`src/rtl/u_sb.sv`:
```
// u_sb: issue scoreboard and hazard scheduler between decode and execute.
// Tracks every architectural register that has a write in flight and holds
// decode on RAW, WAW and load-capacity hazards. Fixed-latency results are
// tracked by a shift pipe that mirrors the execute pipe. Loads are tracked
// by per-register busy bits that the LSU write-back releases.
module u_sb #(
  parameter int ALU_LAT = 4,
  parameter int LD_MAX  = 2
) (
  input  logic        clk,
  input  logic        rstn,
  input  logic        iss_valid,
  input  logic [4:0]  iss_rs1_a,
  input  logic        iss_rs1_use,
  input  logic [4:0]  iss_rs2_a,
  input  logic        iss_rs2_use,
  input  logic [4:0]  iss_rd_a,
  input  logic        iss_rd_we,
  input  logic        iss_is_ld,
  input  logic        flush,
  input  logic        ld_wb_e,
  input  logic [4:0]  ld_wb_a,
  output logic        iss_stall,
  output logic        iss_fire,
  output logic [31:0] busy,
  output logic [2:0]  ld_cnt,
  output logic        err
);

  localparam logic [2:0] LP_LD_MAX = 3'(LD_MAX);

  // Shift pipe: one {vld, addr} entry per cycle of fixed-latency write.
  logic [ALU_LAT-1:0] r_pipe_vld;
  logic [4:0]         r_pipe_a [ALU_LAT];

  logic [31:0] r_ld_busy;
  logic [2:0]  r_ld_cnt;
  logic        r_err;

  logic [31:0] w_pipe_busy;
  logic [31:0] w_busy;
  logic        w_hazard;
  logic        w_rd_nz;
  logic        w_alu_push;
  logic        w_ld_fire;
  logic        w_ld_set;
  logic        w_wb_dec;
  logic [31:0] w_ld_clr_mask;
  logic [31:0] w_ld_set_mask;
  logic        w_err_evt;

  // Decode the shift pipe into a per-register pending vector.
  always_comb begin
    w_pipe_busy = '0;
    for (int i = 0; i < ALU_LAT; i++) begin
      if (r_pipe_vld[i]) begin
        w_pipe_busy[r_pipe_a[i]] = 1'b1;
      end
    end
  end

  // x0 is never tracked, so it can never cause a stall.
  assign w_busy = (r_ld_busy | w_pipe_busy) & ~32'd1;

  // Hazards use registered state only; same-cycle releases do not unstall.
  assign w_hazard = (iss_rs1_use & w_busy[iss_rs1_a])
                  | (iss_rs2_use & w_busy[iss_rs2_a])
                  | (iss_rd_we   & w_busy[iss_rd_a])
                  | (iss_is_ld   & (r_ld_cnt == LP_LD_MAX));

  // Stall ignores flush; flush only suppresses the fire.
  assign iss_stall = iss_valid & w_hazard;
  assign iss_fire  = iss_valid & ~w_hazard & ~flush;

  assign w_rd_nz    = (iss_rd_a != 5'd0);
  assign w_alu_push = iss_fire & iss_rd_we & ~iss_is_ld & w_rd_nz;
  assign w_ld_fire  = iss_fire & iss_is_ld;
  assign w_ld_set   = w_ld_fire & iss_rd_we & w_rd_nz;
  assign w_wb_dec   = ld_wb_e & (r_ld_cnt != 3'd0);

  assign w_ld_clr_mask = ld_wb_e  ? (32'd1 << ld_wb_a)  : 32'd0;
  assign w_ld_set_mask = w_ld_set ? (32'd1 << iss_rd_a) : 32'd0;

  // Any write-back the scoreboard cannot account for is a protocol error.
  assign w_err_evt = ld_wb_e & (~r_ld_busy[ld_wb_a]
                              | (r_ld_cnt == 3'd0)
                              | w_pipe_busy[ld_wb_a]
                              | (w_ld_set & (iss_rd_a == ld_wb_a)));

  // Advance the fixed-latency pipe every cycle; the oldest entry drops off.
  always_ff @(posedge clk or negedge rstn) begin
    if (!rstn) begin
      r_pipe_vld <= '0;
      for (int i = 0; i < ALU_LAT; i++) begin
        r_pipe_a[i] <= 5'd0;
      end
    end else begin
      for (int i = ALU_LAT - 1; i > 0; i--) begin
        r_pipe_vld[i] <= r_pipe_vld[i-1];
        r_pipe_a[i]   <= r_pipe_a[i-1];
      end
      r_pipe_vld[0] <= w_alu_push;
      r_pipe_a[0]   <= w_alu_push ? iss_rd_a : 5'd0;
    end
  end

  // Load busy bits: write-back clears, a new load sets, and set wins.
  always_ff @(posedge clk or negedge rstn) begin
    if (!rstn) begin
      r_ld_busy <= '0;
    end else begin
      r_ld_busy <= (r_ld_busy & ~w_ld_clr_mask) | w_ld_set_mask;
    end
  end

  // Outstanding-load count; a write-back at zero leaves the count at zero.
  always_ff @(posedge clk or negedge rstn) begin
    if (!rstn) begin
      r_ld_cnt <= 3'd0;
    end else begin
      case ({w_ld_fire, w_wb_dec})
        2'b10:   r_ld_cnt <= r_ld_cnt + 3'd1;
        2'b01:   r_ld_cnt <= r_ld_cnt - 3'd1;
        default: r_ld_cnt <= r_ld_cnt;
      endcase
    end
  end

  // Sticky error flag, cleared only by reset.
  always_ff @(posedge clk or negedge rstn) begin
    if (!rstn) begin
      r_err <= 1'b0;
    end else begin
      r_err <= r_err | w_err_evt;
    end
  end

  assign busy   = w_busy;
  assign ld_cnt = r_ld_cnt;
  assign err    = r_err;

endmodule

```
`config.mk`:
```
export PLATFORM = asap7
export DESIGN_NAME = u_sb
export DESIGN_NICKNAME = d
export VERILOG_FILES = /design/src/rtl/u_sb.sv
export SDC_FILE = /design/constraint.sdc
export NUM_CORES = 1
export LEC_CHECK = 0
export BUFFER_PORTS_ARGS = -buffer_cell BUFx2_ASAP7_75t_R
export CORE_MARGIN = 2
export CORE_UTILIZATION = 56
export CORNER = BC
export DETAILED_ROUTE_END_ITERATION = 10
export PLACE_DENSITY = 0.9
export SYNTH_ARGS = -nofsm -noshare
export SYNTH_HDL_FRONTEND = slang
export SYNTH_SLANG_ARGS = --single-unit
export TNS_END_PERCENT = 30
```
`constraint.sdc`:
```
# times in ps, capacitances in fF
create_clock -name clk -period 1150 [get_ports clk]
set_input_delay 345 -clock clk [delete_from_list [all_inputs] [get_ports clk]]
set_output_delay 345 -clock clk [all_outputs]
set_load 3 [all_outputs]
```
==> out/summary.txt, run 1 <==
status: complete, no violations
crit start category: input pin
worst hold slack: 38.9 ps
Post-DRT Antenna Nets: 0
clk slew on worst S/H paths: 15 ps
area delta synth->final: 6.82%
sw frac: 0.426
cts hold-fix bufs: 0
cts bufs inserted: 9
Detailed Place HPWL: 2270 um
max frequency: 1080 MHz
max_slew headroom: 0.236
largest net degree at the start of global routing: 61
DR pass1 iterations: 4
period utilization: 0.808
register area share after synthesis: 0.244
# H-tree levels: 3
Placer Congestion: 0.678
first-pass GRT wire length: 4240 um
Psw: 115 uW
routed vias/inst: 9.37
Critical Path RT: 805 ps
PostCTS Resize Cnt: 0
post-route cell area: 99.7 um^2
ys async rst share: 1.00
Antenna Cells: 0
Final Max Tran Viols: 0
Synth cell types: 45
Comb power frac: 0.451
Synth Warn #: 1
max incr delay on CP: 30 ps
worst path bufs/invs: 3
Top delay family on crit path: compound AO/OA/AOI/OAI gates
WL final: 2920 um
Worst Clk Skew: 4.35 ps
Cell Chain, Critical Path: BUFx2 -> INVx1 -> AND2x2 -> AO21x1 -> AO221x1 -> OA33x2 -> AOI22x1 -> OA221x2 -> AND4x2 -> BUFx2
synthesis-stage register bit count: 60
RSZ-0062 raised after global routing: false
die height: 16.9 um
Critical Path Slowest Stage Cell: OA33x2
Setup violations, final: 0
Crit Path Category: in2out
Worst Path Arrival: 585 ps
FF+latch area: 22.7 um^2
register-to-register setup slack: 740 ps
final design utilization: 0.611
GRT overflow: 0
worst skew pair latency: 49 ps
maxcap violations: 0
Pwr Density: 2700 nW/um^2
layout cell share with drive strength beyond 1: 0.287
final non-filler cell total: 964
Port Buf Inserts: 65
clock tree root buffer cell: BUFx4
DR DRC count: 0
Final Hold Vio Count: 0
sequential share of power: 0.319
CP max FO: 15
min-delay src: r_ld_busy[0]$_DFF_PN0_
hold depth: 1
Core Box Area: 163 um^2
Sink Count: 60
syn avg cell area: 0.118 um^2
Multi-input gate area: 61.1 um^2
Fillers: 863
total number of vias: 9029
Initial Util: 0.572
min Tclk post-route: 930 ps
Layout Nets: 894
Boundary Pins: 67
First DRT Iteration DRCs: 468
most frequent CP cell: BUFx2
final setup TNS: 0 ps
setup bufs post-CTS: 0
R2R cell count: 11
clk buf depth: 2
leakage: 0.0542 uW
Die Wd: 16.9 um
Worst VDD drop: 0.710 mV
Main synth FF type: DFFASRHQNx1
clock power share: 0.231
CP endpoint kind: output pin
worst min path class: reg2reg
number of global-route vias before repair: 7606
Worst R2R Start: r_pipe_vld[2]$_DFF_PN0_
Placement Rows: 47
DP Area: 98.0 um^2
Post-Synthesis Cells: 790
CTS tree: built
total die area: 286 um^2
DP Cell Count: 948
mapped cell area: 93.4 um^2
hold endpoint: r_ld_busy[0]$_DFF_PN0_
internal power: 154 uW
routed len/inst: 3.02 um
GRT Resource Usage Total: 0.118
Critical R2R Capture: r_ld_busy[20]$_DFF_PN0_
worst-margin pin slew: 244 ps
==> worst max path at each step <==
stage	slack, ps	from	to	cells past startpoint
after detailed placement	226	iss_rs1_a[1]	iss_fire	10
after floorplan	268	iss_rd_a[0]	iss_fire	10
after global placement	229	iss_rs1_a[1]	iss_fire	10
after global routing	214	iss_rs1_a[1]	iss_fire	10
after CTS	225	iss_rs1_a[1]	iss_fire	10
final	220	iss_rs1_a[1]	iss_fire	10
==> layer usage <==
layer  global-route usage  wire [um]  part of all wire
M2                  0.251        796              0.27
M3                  0.218       1320              0.45
M4                 0.0632        623              0.21
M5                 0.0477        175             0.060
M6                0.00152          5            0.0017
M7               0.000602          0                 0
==> cells in the mapped netlist (3+ instances only) <==
cell type,count,area share
AND2x2,56,0.052
AND2x4,7,0.011
AND3x1,29,0.027
AND4x1,39,0.043
AND5x1,18,0.022
AO21x1,58,0.054
AO221x1,16,0.025
AO22x1,3,0.0042
AO32x1,22,0.027
AOI211x1,6,0.011
AOI21x1,18,0.022
AOI221x1,4,0.0087
AOI22x1,3,0.0047
BUFx2,32,0.025
BUFx3,14,0.013
BUFx4f,6,0.0075
BUFx6f,8,0.012
DFFASRHQNx1,60,0.24
INVx1,70,0.033
INVx2,11,0.0069
INVx3,4,0.0031
NAND2x1,61,0.057
NAND3x1,6,0.010
NOR2x1,20,0.019
NOR3x1,3,0.0052
OA211x2,12,0.015
OA21x2,41,0.045
OA22x2,3,0.0047
OA33x2,3,0.0047
OAI21x1,26,0.032
OR2x2,23,0.022
OR3x1,28,0.026
OR4x1,30,0.033
OR5x1,37,0.046
==> power by group through the flow <==
| stage | clock (uW) | sequential (uW) | combinational (uW) |
|---|---|---|---|
| 2_1_floorplan | 0 | 80.1 | 99.2 |
| 3_3_place_gp | 0 | 86.2 | 118 |
| 3_5_place_dp | 0 | 86.5 | 119 |
| 4_1_cts | 62.4 | 84.9 | 119 |
| 5_1_grt | 65.1 | 86.0 | 124 |
| 6_report | 62.0 | 85.7 | 121 |
==> area by class of cell <==
type,count,share of cell area
inverter,85,0.0401
clock buffer,11,0.0133
sequential,60,0.228
clock inverter,5,0.00409
tie,61,0.0268
tap,94,0.0275
multi-input combinational,583,0.613
timing repair buffer,65,0.0475
==> cell usage in the layout, fill, tap and decap left out, types with 29 or more instances in the layout <==
master | Yosys | layout
OA21x2 | 41 | 41
BUFx2 | 32 | 65
AO21x1 | 58 | 58
OR4x1 | 30 | 30
TIEHIx1 | 1 | 60
INVx1 | 70 | 70
AND2x2 | 56 | 56
OR5x1 | 37 | 37
NAND2x1 | 61 | 61
AND3x1 | 29 | 29
AND4x1 | 39 | 39
DFFASRHQNx1 | 60 | 60
==> through the flow <==
step	setup slack (ps)	power, uW
6_report	220	269
5_1_grt	214	275
3_3_place_gp	229	204
2_1_floorplan	268	179
3_5_place_dp	226	205
4_1_cts	225	267
==> logic make-up (layout without fill, tap and decap cells) <==
kind of cell,after synthesis,in the layout,share of synthesized area
other,2,61,0.000937
xor gates and xnor gates,3,3,0.00531
and+or+nand+nor,358,358,0.375
buffers and inverters,145,166,0.101
DFF,60,60,0.244
AOI/OAI and AO/OA,222,222,0.274
==> state kept, by name (all words and copies together) (netlist names) <==
register and flops:
r_pipe_vld 4, ld_cnt 3, r_ld_busy 32, r_pipe_a 20, err 1
(Power assumes the default switching activity.)
==> run 2: changes to the inputs <==
clock period = 940 ps   (was 1150 ps; I/O delays follow)
==> run 2 against run 1 <==
  * Design area grew 0.18%
  * Combinational power grew 22%
  * Hold slack is essentially flat
  * Wire length shrank 0.65%
  * First-iteration DRC count grew 17%
  * Setup slack lost 85 ps
  * Via count grew 0.96%
  * Utilization grew 0.11 points
  * Largest power group unchanged
  * Final cell count is the same
  * Die area is the same
  * Clock-buffer cell count grew 1
  * Non-clock buffer count is the same
==> out/summary.txt, run 2 (synthesis gave the netlist of run 1 again) <==
status: complete, no violations
DR pass1 iterations: 6
GRT overflow: 0
Core Box Area: 163 um^2
cts hold-fix bufs: 0
max frequency: 1240 MHz
Placement Rows: 47
Critical R2R Capture: r_ld_busy[20]$_DFF_PN0_
setup bufs post-CTS: 0
FF+latch area: 22.7 um^2
clock tree root buffer cell: BUFx4
clk buf depth: 2
CP max FO: 15
hold depth: 1
Crit Path Category: in2out
GRT Resource Usage Total: 0.119
number of global-route vias before repair: 7628
Setup violations, final: 0
worst-margin pin slew: 245 ps
Final Max Tran Viols: 0
R2R cell count: 11
CP endpoint kind: output pin
Critical Path RT: 658 ps
total number of vias: 9116
Placer Congestion: 0.678
worst skew pair latency: 48 ps
Post-DRT Antenna Nets: 0
routed len/inst: 3.00 um
period utilization: 0.856
Detailed Place HPWL: 2250 um
worst hold slack: 38.9 ps
Antenna Cells: 0
Final Hold Vio Count: 0
Fillers: 861
top flop regs: r_ld_busy (32), r_pipe_a (20), r_pipe_vld (4)
Worst R2R Start: r_pipe_vld[2]$_DFF_PN0_
die height: 16.9 um
min-delay src: r_ld_busy[0]$_DFF_PN0_
Worst Clk Skew: 3.81 ps
Port Buf Inserts: 65
most common cell after layout, fill and taps aside: INVx1
routed vias/inst: 9.46
first-pass GRT wire length: 4280 um
PnR Total Power: 335 uW
clk slew on worst S/H paths: 15 ps
Reg with most FFs: r_ld_busy
total die area: 286 um^2
M3 routed WL: 1290 um
CTS tree: built
crit start category: input pin
Pwr Density: 3360 nW/um^2
WL final: 2900 um
# H-tree levels: 3
maxcap violations: 0
hold endpoint: r_ld_busy[0]$_DFF_PN0_
worst min path class: reg2reg
wl on M2: 752 um
layout cell share with drive strength beyond 1: 0.287
Sink Count: 60
DP Cell Count: 948
DR DRC count: 0
Routed M4 length: 651 um
Multi-input gate area: 61.1 um^2
number of flip-flops in the largest register: 32
First DRT Iteration DRCs: 547
Boundary Pins: 67
commonest cells after routing, fill and taps aside: 70 x INVx1, 65 x BUFx2, 61 x NAND2x1, 60 x DFFASRHQNx1, 60 x TIEHIx1
Worst Path Arrival: 523 ps
Initial Util: 0.572
Worst VDD drop: 0.880 mV
min Tclk post-route: 805 ps
final setup TNS: 0 ps
max_slew headroom: 0.236
area delta synth->final: 7.01%
cts bufs inserted: 9
RSZ-0062 raised after global routing: false
leakage: 0.0543 uW
PostCTS Resize Cnt: 0
final non-filler cell total: 964
Die Wd: 16.9 um
Layout Nets: 894
register-to-register setup slack: 529 ps
largest net degree at the start of global routing: 61
[run 2: cell types whose count changed in the layout (fill, tap and decap cells not counted), sizes merged]
| cell | before | now |
|---|---|---|
| BUF | 76 | 77 |
| INV | 90 | 89 |
[run 2: stage by stage]
step           setup slack, ps  utilization  instance area, um^2
2_1_floorplan              184            -                 95.9
3_3_place_gp               145        0.601                 98.0
3_5_place_dp               142        0.601                 98.0
4_1_cts                    141        0.613                 99.9
5_1_grt                    130        0.613                 99.9
6_report                   135        0.613                 99.9
[run 2: worst max-delay path, stage by stage]
cell and delay (ps):
BUFx2 26, INVx1 28, AND2x2 27, AO21x1 16, AO221x1 21, OA33x2 30
AOI22x1 13, OA221x2 27, AND4x2 28, BUFx2 17
[run 2: worst max path at each step]
stage	from	endpoint	slack [ps]	cells past startpoint
final	iss_rs1_a[1]	iss_fire	135	10
after global routing	iss_rs1_a[1]	iss_fire	130	10
after CTS	iss_rs1_a[1]	iss_fire	141	10
after detailed placement	iss_rs1_a[1]	iss_fire	142	10
after global placement	iss_rs1_a[1]	iss_fire	145	10
after floorplan	iss_rd_a[0]	iss_fire	184	10
[run 2: layer usage]
| metal | vias to the layer above | part of all wire | track usage |
|---|---|---|---|
| M7 | - | 0 | 0 |
| M6 | 0 | 0.0062 | 0.00239 |
| M5 | 18 | 0.061 | 0.0409 |
| M4 | 232 | 0.22 | 0.0605 |
| M3 | 1315 | 0.45 | 0.221 |
| M2 | 4509 | 0.26 | 0.258 |
| M1 | 3042 | - | - |
[run 2: cell type report]
| cell class | count | area share |
|---|---|---|
| inverters | 85 | 0.0400 |
| clock buffers | 12 | 0.0156 |
| flip-flops and latches | 60 | 0.228 |
| clock inverters | 4 | 0.00350 |
| tie cells | 61 | 0.0267 |
| multi-input cells | 583 | 0.612 |
| repair buffers | 65 | 0.0474 |
| well taps | 94 | 0.0274 |
[run 2: where the power goes]
part           internal [uW]  leakage (uW)  switching (uW)
logic                   64.9        0.0463            82.9
clock network           44.3       0.00155            38.5
registers               86.0       0.00652            18.8
